$ cat src/rtl/seq_stream_tx_pkg.sv
// seq_stream_tx_pkg: shared types and constants for the serial stimulus
// transmitter and its optional expected-z reference model.
// Optional feature macro: SEQ_STREAM_TX_EXPZ_EN (reference model + z_exp).
package seq_stream_tx_pkg;

    localparam int DEFAULT_WIDTH = 16;

    // Transmitter burst states
    typedef enum logic [1:0] {
        TX_IDLE  = 2'd0,
        TX_SHIFT = 2'd1,
        TX_DONE  = 2'd2
    } txState_e;

    // Detector model states: A reset, B one 0, C 0s run, D one 1, E 1s run
    typedef enum logic [2:0] {
        MDL_A = 3'd0,
        MDL_B = 3'd1,
        MDL_C = 3'd2,
        MDL_D = 3'd3,
        MDL_E = 3'd4
    } mdlState_e;

endpackage

$ cat src/rtl/seq_stream_tx_if.sv
// seq_stream_tx_if: burst handshake and serial output bundle of the
// transmitter. z_exp exists only when SEQ_STREAM_TX_EXPZ_EN is defined.
interface seq_stream_tx_if
    import seq_stream_tx_pkg::*;
#(
    parameter int WIDTH = DEFAULT_WIDTH,
    parameter int LW    = $clog2(WIDTH + 1)
);
    logic             start;
    logic [WIDTH-1:0] pattern;
    logic [LW-1:0]    len;
    logic             step;
    logic             w;
    logic             busy;
    logic             done;
    logic [LW-1:0]    bit_cnt;
`ifdef SEQ_STREAM_TX_EXPZ_EN
    logic             z_exp;

    modport master (output start, pattern, len, step,
                    input  w, busy, done, bit_cnt, z_exp);
    modport slave  (input  start, pattern, len, step,
                    output w, busy, done, bit_cnt, z_exp);
`else
    modport master (output start, pattern, len, step,
                    input  w, busy, done, bit_cnt);
    modport slave  (input  start, pattern, len, step,
                    output w, busy, done, bit_cnt);
`endif
endinterface

$ cat src/rtl/seq_ref_model.sv
// seq_ref_model: 5-state run detector mirroring the lab detectors. z is high
// after two or more equal consecutive bits. Used under SEQ_STREAM_TX_EXPZ_EN.
module seq_ref_model
    import seq_stream_tx_pkg::*;
(
    input  logic clk,
    input  logic reset,
    input  logic bit_in,
    input  logic bit_valid,
    output logic z
);
    localparam logic [2:0] ST_A = MDL_A;
    localparam logic [2:0] ST_B = MDL_B;
    localparam logic [2:0] ST_C = MDL_C;
    localparam logic [2:0] ST_D = MDL_D;
    localparam logic [2:0] ST_E = MDL_E;

    logic [2:0] stateReg;
    logic [2:0] stateNext;

    // Next state: a 0 moves toward B/C, a 1 toward D/E
    always_comb begin
        stateNext = stateReg;
        if (bit_valid) begin
            if (bit_in)
                stateNext = (stateReg == ST_D || stateReg == ST_E) ? ST_E : ST_D;
            else
                stateNext = (stateReg == ST_B || stateReg == ST_C) ? ST_C : ST_B;
        end
    end

    // State register, advanced only on consumed bits
    always_ff @(posedge clk or posedge reset) begin
        if (reset)
            stateReg <= ST_A;
        else
            stateReg <= stateNext;
    end

    assign z = (stateReg == ST_C) || (stateReg == ST_E);

endmodule

$ cat src/rtl/seq_stream_tx.sv
// seq_stream_tx: loads a parallel pattern and sends it MSB-first (bit len-1
// first) on w, one bit per step strobe, framed by start/busy/done.
// Optional feature macro: SEQ_STREAM_TX_EXPZ_EN adds the reference model
// driving z_exp.
module seq_stream_tx
    import seq_stream_tx_pkg::*;
#(
    parameter int WIDTH = DEFAULT_WIDTH,
    parameter int LW    = $clog2(WIDTH + 1)
)(
    input logic             clk,
    input logic             reset,
    seq_stream_tx_if.slave  bus
);
    localparam logic [1:0] IDLE  = TX_IDLE;
    localparam logic [1:0] SHIFT = TX_SHIFT;
    localparam logic [1:0] DONE  = TX_DONE;

    logic [1:0]       stateReg;
    logic [WIDTH-1:0] shiftReg;
    logic [LW-1:0]    remCnt;
    logic [LW-1:0]    bitCntReg;
    logic             busyReg;
    logic             doneReg;
    logic             lenOk;
    logic             bitTaken;

    assign lenOk    = (bus.len != '0) && (bus.len <= LW'(WIDTH));
    assign bitTaken = (stateReg == SHIFT) && bus.step;

    // Burst FSM: load, shift one bit per step, one-cycle done, back to idle.
    // The head bit is not shifted out on the last step so w keeps it.
    always_ff @(posedge clk or posedge reset) begin
        if (reset) begin
            stateReg  <= IDLE;
            shiftReg  <= '0;
            remCnt    <= '0;
            bitCntReg <= '0;
            busyReg   <= 1'b0;
            doneReg   <= 1'b0;
        end else begin
            case (stateReg)
                IDLE: begin
                    if (bus.start && lenOk) begin
                        stateReg  <= SHIFT;
                        shiftReg  <= bus.pattern << (LW'(WIDTH) - bus.len);
                        remCnt    <= bus.len;
                        bitCntReg <= '0;
                        busyReg   <= 1'b1;
                    end
                end
                SHIFT: begin
                    if (bus.step) begin
                        bitCntReg <= bitCntReg + LW'(1);
                        remCnt    <= remCnt - LW'(1);
                        if (remCnt == LW'(1)) begin
                            stateReg <= DONE;
                            busyReg  <= 1'b0;
                            doneReg  <= 1'b1;
                        end else begin
                            shiftReg <= shiftReg << 1;
                        end
                    end
                end
                DONE: begin
                    stateReg <= IDLE;
                    doneReg  <= 1'b0;
                end
                default: begin
                    stateReg <= IDLE;
                    busyReg  <= 1'b0;
                    doneReg  <= 1'b0;
                end
            endcase
        end
    end

    assign bus.w       = shiftReg[WIDTH-1];
    assign bus.busy    = busyReg;
    assign bus.done    = doneReg;
    assign bus.bit_cnt = bitCntReg;

`ifdef SEQ_STREAM_TX_EXPZ_EN
    seq_ref_model u_refModel (
        .clk       (clk),
        .reset     (reset),
        .bit_in    (shiftReg[WIDTH-1]),
        .bit_valid (bitTaken),
        .z         (bus.z_exp)
    );
`else
    logic unusedBitTaken;
    assign unusedBitTaken = bitTaken;
`endif

endmodule

$ cat src/flat_wrapper.sv
// flat-port wrapper written by rule: the top's interface ports become plain ports
module seq_stream_tx_flat import seq_stream_tx_pkg::*;
#(
    parameter int WIDTH = DEFAULT_WIDTH,
    parameter int LW    = $clog2(WIDTH + 1)
)
  (clk, reset, bus_start, bus_pattern, bus_len, bus_step, bus_w, bus_busy, bus_done, bus_bit_cnt);
  seq_stream_tx_if #(.WIDTH(WIDTH), .LW(LW)) bus_i ();
  input logic clk;
  input logic reset;
  input wire logic [$bits(bus_i.start)-1:0] bus_start;
  input wire logic [$bits(bus_i.pattern)-1:0] bus_pattern;
  input wire logic [$bits(bus_i.len)-1:0] bus_len;
  input wire logic [$bits(bus_i.step)-1:0] bus_step;
  output wire logic [$bits(bus_i.w)-1:0] bus_w;
  output wire logic [$bits(bus_i.busy)-1:0] bus_busy;
  output wire logic [$bits(bus_i.done)-1:0] bus_done;
  output wire logic [$bits(bus_i.bit_cnt)-1:0] bus_bit_cnt;
  assign bus_i.start = bus_start;
  assign bus_i.pattern = bus_pattern;
  assign bus_i.len = bus_len;
  assign bus_i.step = bus_step;
  assign bus_w = bus_i.w;
  assign bus_busy = bus_i.busy;
  assign bus_done = bus_i.done;
  assign bus_bit_cnt = bus_i.bit_cnt;
  seq_stream_tx #(.WIDTH(WIDTH), .LW(LW)) u_core (.clk(clk), .reset(reset), .bus(bus_i));
endmodule
$ cat config.mk
export PLATFORM = ihp-sg13g2
export DESIGN_NAME = seq_stream_tx_flat
export DESIGN_NICKNAME = d
export VERILOG_FILES = /design/src/rtl/seq_stream_tx_pkg.sv /design/src/rtl/seq_stream_tx_if.sv /design/src/rtl/seq_ref_model.sv /design/src/rtl/seq_stream_tx.sv /design/src/flat_wrapper.sv
export SDC_FILE = /design/constraint.sdc
export NUM_CORES = 1
export LEC_CHECK = 0
export BUFFER_PORTS_ARGS = -buffer_cell sg13g2_buf_4
export CAP_MARGIN = 5
export CORE_ASPECT_RATIO = 0.75
export CORE_UTILIZATION = 35
export CTS_BUF_LIST = sg13g2_buf_8
export DETAILED_ROUTE_END_ITERATION = 16
export PLACE_DENSITY_LB_ADDON = 0.3
export SLEW_MARGIN = 20
export SYNTH_ARGS = -nofsm -noshare
export SYNTH_HDL_FRONTEND = slang
export SYNTH_HIERARCHICAL = 1
export SYNTH_SLANG_ARGS = --single-unit
$ cat constraint.sdc
create_clock -name clk -period 2.6 [get_ports clk]
set_clock_uncertainty 0.05 [all_clocks]
set_input_delay 0.13 -clock clk [delete_from_list [all_inputs] [get_ports clk]]
set_output_delay 0.13 -clock clk [all_outputs]
set_load 0.1 [all_outputs]
**Word level (Yosys, flattened, before mapping)**

Index checks and enable logic that the tools add are counted.

- Shifts and indexed selects: 1
- Bitwise operators: 2
- Magnitude comparators: 1
- Reduce and logical (&&, ||, !) cells: 10
- Add/subtract/negate cells: 3
- Multiplexer cells: 21
- Multiply operators: 0
- Equality and inequality tests: 7
- Div/mod/pow operators: 0

Operator list:

| cell | number |
|---|---|
| two-way mux 16 bit | 3 |
| case mux 16 bit (2 select lines) | 1 |
| two-way mux 5 bit | 4 |
| case mux 5 bit (2 select lines) | 2 |
| left shift 16 x 5 -> 16 bit | 1 |
| AND reduction 3 bit | 3 |
| AND reduction 4 bit | 2 |
| two-way mux 2 bit | 3 |
| inequality test 2 bit (second input constant) | 3 |
| adder 5 x 1 -> 5 bit (second input constant) | 1 |
| equality test 5 x 1 -> 1 bit (second input constant) | 1 |
| less-or-equal comparator 5 bit (second input constant) | 1 |
| two-way mux 1 bit | 5 |
| nonzero test 5 bit | 1 |
| subtractor 5 x 1 -> 5 bit (second input constant) | 1 |
| subtractor 5 bit (first input constant) | 1 |
| case mux 2 bit (2 select lines) | 1 |
| case mux 1 bit (3 select lines) | 1 |
| equality test 2 x 1 -> 1 bit (second input constant) | 1 |
| equality test 2 bit (second input constant) | 1 |
| logical AND 1 bit | 2 |
| zero test 2 bit | 1 |
| inequality test 2 x 1 -> 1 bit (second input constant) | 1 |
| inverter 1 bit | 2 |
| 2 further kinds | 2 |

- Output and inout port bits: 8
- Memory bits (read-only): 0
- Logic and storage cells: 51
- Bits in latches: 0
- Register bits after elaboration: 30
- Memories kept: 0
- Memory bits (writable): 0

**Logic depth before layout (Yosys ltp)**

Gate-level depths: netlist of run 1.

- Depth after elaboration: 5
- Depth in mapped cells: 10
- Gate-level depth less buffers: 6

**Worst setup path before layout of run 1**

OpenSTA, ideal clock, no wires.

- Kind: input port to flip-flop
- From: in bus_len[1]
- To: reg u_core.bitCntReg[4], in the netlist u_core/bus.bit_cnt[4]
- Required time: 2429 ps
- Cell stages on the path: 9
- Slack: 1281 ps
- Data arrival time: 1148 ps
- Setup time: 121 ps
- Cells stage by stage: buf_8 nor4_2 xnor2_1 nand3_1 buf_4 a21o_1 buf_4 a21o_1 a21o_1

- Cells in the longest elaborated chain, start to end: 5
- Elaborated cells between the ends (all ways): 6
- Those cells by class: 1 x order compare; 1 x eq/ne; 4 x reduce/logical

Ends and longest elaborated chain:

| what | RTL line | RTL |
|---|---|---|
| from (decl) | flat_wrapper.sv:13 | `input wire logic [$bits(bus_i.len)-1:0] bus_len;` |
| less-or-equal comparator 5 bit / nonzero test 5 bit (equally long branches) | seq_stream_tx.sv:28 | `assign lenOk = (bus.len != '0) && (bus.len <= LW'(WIDTH));` |
| logical AND 1 bit * | seq_stream_tx.sv:28 |  |
| logical AND 1 bit * | seq_stream_tx.sv:44 | `if (bus.start && lenOk) begin` |
| inequality test 2 x 1 -> 1 bit (no source line) * | - |  |
| AND reduction 3 bit (no source line) * | - |  |
| to (signal assigned) | seq_stream_tx.sv:54 | `bitCntReg <= bitCntReg + LW'(1);` |
| to (decl) | seq_stream_tx.sv:22 | `logic [LW-1:0] bitCntReg;` |

Every way passes the cells marked *; elsewhere a longest branch is shown, timed or not.
A chain may end at the register's enable or synchronous reset.

**Worst setup path in the final report of run 1**

- From: in bus_len[1]
- To: reg u_core.shiftReg[6]

- Cells in the longest elaborated chain, start to end: 5
- Elaborated cells between the ends (all ways): 10
- Those cells by class: 1 x add/sub; 1 x order compare; 1 x eq/ne; 1 x shift; 2 x mux; 4 x reduce/logical

Ends and longest elaborated chain:

| what | RTL line | RTL |
|---|---|---|
| branches (longest 5 deep; another with subtractor 5 bit) | - |  |
| to (signal assigned) | seq_stream_tx.sv:46 | `shiftReg <= bus.pattern << (LW'(WIDTH) - bus.len);` |
| to (signal assigned) | seq_stream_tx.sv:61 | `shiftReg <= shiftReg << 1;` |
| to (decl) | seq_stream_tx.sv:20 | `logic [WIDTH-1:0] shiftReg;` |

Several ways; the timed one is not identified. The select of a mux whose other input is x is not followed.

==> impl_metrics.env, run 1 <==
export IMPL_max_vdd_ir_drop_mv=3.90
export IMPL_drive_gt1_share_pct=13.8
export IMPL_clock_path_buffers=2
export IMPL_synth_top_area_cell="dfrbpq_1"
export IMPL_dp_hpwl_um=6700
export IMPL_powerDensity_nw_per_um2=475
export IMPL_ys_flop_type="dfrbpq_1"
export IMPL_io_pins=33
export IMPL_core_sq_um=11200
export IMPL_cts_num_sinks=30
export IMPL_worstPathMaxFanout=8
export IMPL_status="completed"
export IMPL_finish_utilization_pct=41.9
export IMPL_reg2reg_depth=7
export IMPL_ctsResizeCount=0
export IMPL_ys_seq_area_share_pct=36.3
export IMPL_ys_warn_count=4
export IMPL_gp_congestion=0.524
export IMPL_synth_cell_type_count=29
export IMPL_grt_max_degree=9
export IMPL_diodes=0
export IMPL_wl_per_cell_um=27.4
export IMPL_arrival_ns=1.82
export IMPL_comb_power_share_pct=37.4
export IMPL_cp_start_kind="primary input"
export IMPL_cts_hold_buf=0
export IMPL_synth_seq_cells=30
export IMPL_drv_fanout=0
export IMPL_min_path_cells=3
export IMPL_die_area_sq_um=20400
export IMPL_criticalPathCategory="in -> reg"
export IMPL_path_clk_slew_ns=0.02
export IMPL_grt_pass1_wl_um=13400
export IMPL_tritoncts="done"
export IMPL_cts_buffers=9
export IMPL_seqPwrFrac_pct=45.3
export IMPL_hold_viol=0
export IMPL_critical_path_required_ns=2.59
export IMPL_start_util_pct=36.0
export IMPL_p_switching_uw=743
export IMPL_syn_nets=278
export IMPL_portBuffers=32
export IMPL_clkPwrFrac_pct=17.3
export IMPL_maxCapViolCount=0
export IMPL_antenna_found_initial=0
export IMPL_p_sw_share_pct=33.3
export IMPL_internal_power_mw=1.49
export IMPL_final_cell_mix="32 x buf_4, 30 x dfrbpq_1, 27 x buf_1, 26 x a21oi_1, 25 x nor2_1"
export IMPL_grt_setup_unrepaired="no"
export IMPL_first_iter_violations=103
export IMPL_dr_pass1_iters=5
export IMPL_die_h_um=128
export IMPL_max_freq_ghz=0.548
export IMPL_finalCritPeriodShare_pct=70.2
export IMPL_cts_root_buf="buf_8"
export IMPL_min_period_ns=1.82
export IMPL_finalSetupViolCount=0
export IMPL_die_width_um=159
export IMPL_synth_top_cell_area_share_pct=36.3
export IMPL_slowest_stage="nand3_1"
export IMPL_synth_avg_cell_area_sq_um=16.0
export IMPL_area_delta_synth_final_pct=16.3
export IMPL_path_cells="buf_4 -> nor4_2 -> xnor2_1 -> nand3_1 -> a21oi_1 -> buf_1 -> buf_1 -> nor2_1 -> a21oi_1"
export IMPL_totalWireLength_um=8320
export IMPL_vias=2104
export IMPL_cts_setup_buffers=0
export IMPL_gr_total_overflow=0
export IMPL_p_leak_nw=433
export IMPL_post_route_drc_count=0
export IMPL_slew_headroom_pct=87.6
export IMPL_drv_slew=0
export IMPL_insertion_delay_ns=0.17
export IMPL_rows=24
export IMPL_synth_area_leaders="dfrbpq_1 36%, mux4_1 10%, a21oi_1 5.8%"
export IMPL_grt_pass1_vias=2196
export IMPL_synth_area_sq_um=4050
export IMPL_track_usage_pct=5.80
export IMPL_tns_ns=0
export IMPL_slowest_delay_ns=0.32
export IMPL_vias_per_cell=6.92
export IMPL_layout_commonest_cell="buf_4"
export IMPL_crit_path_end_kind="flop"
export IMPL_fillerInstances=705
export IMPL_ant_nets=0
export IMPL_n_tap_cell=0
export IMPL_synth_cells=253
export IMPL_htree_levels=3
export IMPL_min_path_type="in -> reg"
export IMPL_finalNetCount=329
export IMPL_tightest_slew_ns=0.311
flip-flops by register name, indices dropped and copies added, names as in the netlist:
signal,count
u_core/bus.busy,1
u_core/remCnt,5
u_core/bus.done,1
u_core/shiftReg,16
u_core/bus.bit_cnt,5
u_core/stateReg,2
synth_stat cells, types with 5 or more instances:
library cell,n
nand2_1,10
nor2b_1,6
dfrbpq_1,30
mux4_1,11
a21o_1,9
buf_1,12
inv_1,11
nor2_1,25
nand3_1,13
nand2b_1,5
a22oi_1,10
o21ai_1,22
a221oi_1,10
nor3_1,10
mux2_1,13
and2_1,6
a21oi_1,26
worst max-delay path: cells and delay by family:
family,cells,cell delay [ns]
simple gates,3,0.64
compound gates,2,0.38
buf+inv,3,0.47
xor+xnor,1,0.19
cell type report:
class                      instances  area (sq um)  area share [%]
multi-input combinational        193          2290            48.7
sequential                        30          1470            31.2
timing repair buffer              59           660            14.0
clock buffer                       9           212            4.51
inverter                          11          59.9            1.27
clock inverter                     2          10.9           0.231
kinds of logic (layout without fill, tap and decap cells):
family                 count (synthesis)  in the layout  share of synthesized area, %
AO/OA/AOI/OAI                         77             77                          19.9
XOR/XNOR                               2              2                         0.718
buffers and inverters                 30             81                          7.04
flip-flops                            30             30                          36.3
multiplexers                          24             24                          16.2
AND/OR/NAND/NOR                       90             90                          19.9
path summary, 6_finish.rpt:
check	from	end	slack [ns]
worst max-delay path	bus_len[1]	u_core/shiftReg[6]	0.78
worst min-delay path	bus_pattern[0]	u_core/shiftReg[0]	0.11
worst max register to register	u_core/stateReg[0]	u_core/shiftReg[6]	0.98
worst min register to register	u_core/bus.done	u_core/bus.done	0.25
max in group asynchronous	reset	u_core/shiftReg[9]	1.82
min in group asynchronous	reset	u_core/bus.done	0.19
power by group through the flow:
stage / Sequential (mW) / Clock (mW) / Combinational (mW)
global placement: 1.02 / 0 / 0.825
global route: 1.04 / 0.413 / 0.913
detailed placement: 1.01 / 0 / 0.834
finish: 1.01 / 0.386 / 0.835
floorplan: 1.15 / 0 / 0.490
CTS: 1.01 / 0.394 / 0.830
metal layers:
layer | track usage [%] | up-vias | wire length (um)
Metal1 | - | 1073 | -
Metal2 | 12.4 | 1002 | 3600
Metal3 | 10.9 | 27 | 4590
Metal4 | 0 | 2 | 123
Metal5 | 0 | - | 10
per-stage QoR:
stage                     hold WS (ns)  instances  instance area [sq um]  power, mW  worst slack (ns)
final                            0.113        304                   4700       2.23             0.775
after global routing             0.115        304                   4700       2.36             0.571
after CTS                        0.105        304                   4700       2.24             0.847
after detailed placement         0.242        293                   4480       1.85             0.660
after global placement           0.240        293                   4480       1.84             0.743
after floorplan                  0.181        253                   4050       1.64              1.28
(Power assumes the default switching activity.)
==> run 2, diff against run 1 <==
clock period = 1.85 ns   (was 2.6 ns; I/O delays follow)
==> run 2 against run 1 <==
Net effect:
- setup slack lost 0.46 ns
- utilization up 0.13 points
- non-clock buffer count rose by 2
- wire length is 1.1% higher
- global-route usage fell by 0.083 points
- power increased by 41%
==> impl_metrics.env, run 2 (synthesized netlist as in run 1, its figures left out) <==
export IMPL_vias_per_cell=6.66
export IMPL_grt_pass1_wl_um=13300
export IMPL_start_util_pct=36.0
export IMPL_dp_hpwl_um=6870
export IMPL_path_clk_slew_ns=0.03
export IMPL_diodes=0
export IMPL_crit_path_start="bus_len[1]"
export IMPL_metal3_usage_pct=11.4
export IMPL_final_cell_mix="32 x buf_4, 30 x dfrbpq_1, 29 x buf_1, 26 x a21oi_1, 25 x nor2_1"
export IMPL_ctsResizeCount=0
export IMPL_regArea_sq_um=1470
export IMPL_tritoncts="done"
export IMPL_io_pins=33
export IMPL_endpoint="u_core/shiftReg[15]"
export IMPL_portBuffers=32
export IMPL_metal4_usage_pct=0
export IMPL_antenna_found_initial=0
export IMPL_dr_wl_metal4_um=44
export IMPL_cts_num_sinks=30
export IMPL_insertion_delay_ns=0.17
export IMPL_first_iter_violations=74
export IMPL_reg2reg_depth=7
export IMPL_slew_headroom_pct=86.6
export IMPL_core_sq_um=11200
export IMPL_largest_reg_flops=16
export IMPL_die_h_um=128
export IMPL_criticalPathCategory="in -> reg"
export IMPL_arrival_ns=1.52
export IMPL_vias=2039
export IMPL_metal3WireLength_um=4680
export IMPL_wl_metal2_um=3690
export IMPL_ant_nets=0
export IMPL_grt_setup_unrepaired="no"
export IMPL_drive_gt1_share_pct=13.7
export IMPL_multi_input_area_sq_um=2290
export IMPL_wl_per_cell_um=27.5
export IMPL_p_leak_nw=433
export IMPL_worstReg2RegEnd="u_core/shiftReg[4]"
export IMPL_cp_start_kind="primary input"
export IMPL_max_vdd_ir_drop_mv=9.58
export IMPL_worstPathMaxFanout=8
export IMPL_finalSetupViolCount=0
export IMPL_gr_total_overflow=0
export IMPL_crit_path_end_kind="flop"
export IMPL_tns_ns=0
export IMPL_fillerInstances=695
export IMPL_track_usage_pct=5.72
export IMPL_metal2_usage_pct=11.4
export IMPL_critical_path_required_ns=1.84
export IMPL_n_tap_cell=0
export IMPL_r2r_start="u_core/stateReg[0]"
export IMPL_clock_path_buffers=2
export IMPL_grt_pass1_vias=2155
export IMPL_status="completed"
export IMPL_die_width_um=159
export IMPL_top_usage_layer="Metal2"
export IMPL_layout_commonest_cell="buf_4"
export IMPL_area_delta_synth_final_pct=16.6
export IMPL_hold_viol=0
export IMPL_placed_cell_area_sq_um=4500
export IMPL_tightest_slew_ns=0.335
export IMPL_largest_register="u_core/shiftReg"
export IMPL_fin_area_sq_um=4720
export IMPL_post_route_drc_count=0
export IMPL_finalCritPeriodShare_pct=82.9
export IMPL_min_path_type="in -> reg"
export IMPL_drv_slew=0
export IMPL_powerDensity_nw_per_um2=666
export IMPL_finalNetCount=331
export IMPL_maxCapViolCount=0
export IMPL_grt_max_degree=9
export IMPL_gp_congestion=0.513
export IMPL_drv_fanout=0
export IMPL_cts_root_buf="buf_8"
export IMPL_min_period_ns=1.53
export IMPL_totalWireLength_um=8410
export IMPL_rows=24
export IMPL_die_area_sq_um=20400
export IMPL_r2r_slack_ns=0.46
export IMPL_cts_hold_buf=0
export IMPL_dr_pass1_iters=4
export IMPL_cts_buffers=9
export IMPL_htree_levels=3
export IMPL_max_freq_ghz=0.652
export IMPL_cts_setup_buffers=0
-- run 2: cell types whose count changed in the layout (fill, tap and decap cells not counted), sizes merged --
cell	before	now
buf	68	70
-- run 2: worst min path at each step --
stage                     slack, ns            start  cells past startpoint            endpoint
after floorplan                0.14   bus_pattern[0]                      2  u_core/shiftReg[0]
after global placement         0.24  u_core/bus.done                      2     u_core/bus.done
after detailed placement       0.24  u_core/bus.done                      2     u_core/bus.done
after CTS                      0.07   bus_pattern[0]                      3  u_core/shiftReg[0]
after global routing           0.07   bus_pattern[0]                      3  u_core/shiftReg[0]
final                          0.07   bus_pattern[0]                      3  u_core/shiftReg[0]
-- run 2: layout make-up --
| cell class | instances | share of cell area [%] |
|---|---|---|
| inverters | 11 | 1.27 |
| clock inverters | 2 | 0.231 |
| multi-input cells | 193 | 48.6 |
| flip-flops and latches | 30 | 31.1 |
| clock buffers | 9 | 4.50 |
| repair buffers | 61 | 14.3 |
-- run 2: routing by layer --
metal / share of wire, % / up-vias
Metal5: 0 / -
Metal3: 56 / 18
Metal2: 44 / 944
Metal1: - / 1077
Metal4: 0.52 / 0
-- run 2: power by group --
| group | switching, mW | internal [mW] |
|---|---|---|
| sequential | 0.146 | 1.28 |
| combinational | 0.714 | 0.447 |
| clock | 0.191 | 0.359 |
| total | 1.05 | 2.09 |
-- run 2: critical path: stages --
cell and delay, ns:
buf_4 0.08, buf_1 0.15, buf_1 0.25, buf_1 0.24
nor2b_1 0.09, a221oi_1 0.19, a21oi_1 0.13, a221oi_1 0.19
a21oi_1 0.11
-- run 2: through the flow --
stage	util, %	std cells	power (mW)	hold slack (ns)	setup slack, ns
floorplan	-	253	2.31	0.143	0.569
global placement	40.0	295	2.59	0.240	0.158
detailed placement	40.0	295	2.59	0.236	0.137
CTS	42.0	306	3.15	0.0654	0.309
global route	42.0	306	3.31	0.0686	0.162
finish	42.0	306	3.14	0.0739	0.316
==> run 3, diff against run 2 <==
clock period = 1.5 ns   (was 1.85 ns; I/O delays follow)
==> run 3 against run 2 <==
Net effect:
- non-clock buffer count is 8 higher
- worst hold slack worse by 0.0098 ns
- final area is 1.7% higher
- critical path depth fell by 1
- via count rose by 5.0%
- critical endpoint is now u_core/shiftReg[6]
==> impl_metrics.env, run 3 (synthesized netlist as in run 1, its figures left out) <==
export IMPL_status="completed"
export IMPL_rows=24
export IMPL_die_area_sq_um=20400
export IMPL_final_cells=314
export IMPL_hold_viol=0
export IMPL_worstReg2RegEnd="u_core/shiftReg[6]"
export IMPL_htree_levels=3
export IMPL_powerDensity_nw_per_um2=818
export IMPL_drv_fanout=0
export IMPL_area_delta_synth_final_pct=18.7
export IMPL_totalWireLength_um=8600
export IMPL_critPathTopFamily="buffers and inverters"
export IMPL_p_leak_nw=430
export IMPL_die_width_um=159
export IMPL_n_tap_cell=0
export IMPL_grt_setup_unrepaired="no"
export IMPL_path_clk_slew_ns=0.02
export IMPL_ant_nets=0
export IMPL_grt_pass1_vias=2261
export IMPL_crit_path_end_kind="flop"
export IMPL_tns_ns=0
export IMPL_min_path_type="in -> async"
export IMPL_vias_per_cell=6.82
export IMPL_diodes=0
export IMPL_tritoncts="done"
export IMPL_path_cells="buf_2 -> nand2_1 -> nand2b_1 -> a21oi_1 -> buf_2 -> buf_1 -> nor2_1 -> a21oi_1"
export IMPL_first_iter_violations=76
export IMPL_slew_headroom_pct=88.3
export IMPL_crit_buf_inv=3
export IMPL_maxCapViolCount=0
export IMPL_wl_per_cell_um=27.4
export IMPL_layout_commonest_cell="buf_4"
export IMPL_arrival_ns=1.33
export IMPL_gr_total_overflow=0
export IMPL_io_pins=33
export IMPL_die_h_um=128
export IMPL_cts_setup_buffers=0
export IMPL_ctsResizeCount=0
export IMPL_start_util_pct=36.0
export IMPL_max_freq_ghz=0.748
export IMPL_slowest_delay_ns=0.23
export IMPL_critical_path_required_ns=1.49
export IMPL_cp_start_kind="flop"
export IMPL_largest_reg_flops=16
export IMPL_cts_hold_buf=0
export IMPL_dp_cells=303
export IMPL_criticalPathCategory="reg -> reg"
export IMPL_max_vdd_ir_drop_mv=8.60
export IMPL_drv_slew=0
export IMPL_insertion_delay_ns=0.17
export IMPL_portBuffers=32
export IMPL_tightest_slew_ns=0.294
export IMPL_reg2reg_depth=8
export IMPL_drive_gt1_share_pct=15.6
export IMPL_post_route_drc_count=0
export IMPL_finalSetupViolCount=0
export IMPL_dr_pass1_iters=4
export IMPL_gp_congestion=0.526
export IMPL_min_period_ns=1.34
export IMPL_clock_path_buffers=2
export IMPL_slowest_stage="dfrbpq_2"
export IMPL_core_sq_um=11200
export IMPL_cts_root_buf="buf_8"
export IMPL_grt_max_degree=9
export IMPL_worstPathMaxFanout=8
export IMPL_antenna_found_initial=0
export IMPL_r2r_slack_ns=0.16
export IMPL_dp_hpwl_um=6840
export IMPL_finalNetCount=339
export IMPL_cts_num_sinks=30
export IMPL_cts_buffers=9
export IMPL_track_usage_pct=5.86
export IMPL_largest_register="u_core/shiftReg"
export IMPL_fillerInstances=697
export IMPL_finalCritPeriodShare_pct=89.1
export IMPL_final_cell_mix="34 x buf_4, 31 x buf_1, 29 x dfrbpq_1, 26 x a21oi_1, 25 x nor2_1"
export IMPL_vias=2141
export IMPL_grt_pass1_wl_um=13600
export IMPL_r2r_start="u_core/stateReg[0]"
## run 3: per-layer routing
metal   vias to the layer above  wire length (um)  track usage (%)
Metal5                        -                 0                0
Metal4                        0                98                0
Metal3                       22              4670             11.2
Metal2                     1021              3830             12.4
Metal1                     1098                 -                -
## run 3: final cells by class
type / instances / area [sq um] / share of cell area (%)
clock buffers: 9 / 212 / 4.42
multi-input cells: 193 / 2290 / 47.7
inverters: 11 / 59.9 / 1.25
repair buffers: 69 / 755 / 15.7
clock inverters: 2 / 10.9 / 0.227
flip-flops and latches: 30 / 1470 / 30.7
## run 3: worst max-delay path by stage
stage / start / to / slack, ns / cells past startpoint
after floorplan: bus_len[1] / u_core/bus.bit_cnt[4] / 0.24 / 9
after global placement: bus_len[0] / u_core/shiftReg[12] / 0.01 / 8
after detailed placement: bus_len[0] / u_core/shiftReg[12] / -0.006 / 8
after CTS: u_core/stateReg[0] / u_core/shiftReg[6] / 0.12 / 8
after global routing: u_core/stateReg[0] / u_core/shiftReg[6] / 0.04 / 8
final: u_core/stateReg[0] / u_core/shiftReg[6] / 0.16 / 8
## run 3: power breakdown
group / total, mW / switching, mW / internal (mW)
logic: 1.48 / 0.895 / 0.582
clock network: 0.675 / 0.232 / 0.443
registers: 1.78 / 0.189 / 1.59
total: 3.93 / 1.32 / 2.61
## run 3: metrics by stage
stage / util, % / instance area (sq um) / power [mW] / hold WS [ns] / worst slack (ns)
2_1_floorplan: - / 4050 / 2.84 / 0.126 / 0.236
3_3_place_gp: 40.7 / 4580 / 3.23 / 0.231 / 0.0140
3_5_place_dp: 40.7 / 4580 / 3.24 / 0.233 / -0.00612
4_1_cts: 42.7 / 4800 / 3.93 / 0.0564 / 0.116
5_1_grt: 42.7 / 4800 / 4.15 / 0.0486 / 0.0448
6_report: 42.7 / 4800 / 3.93 / 0.0641 / 0.164
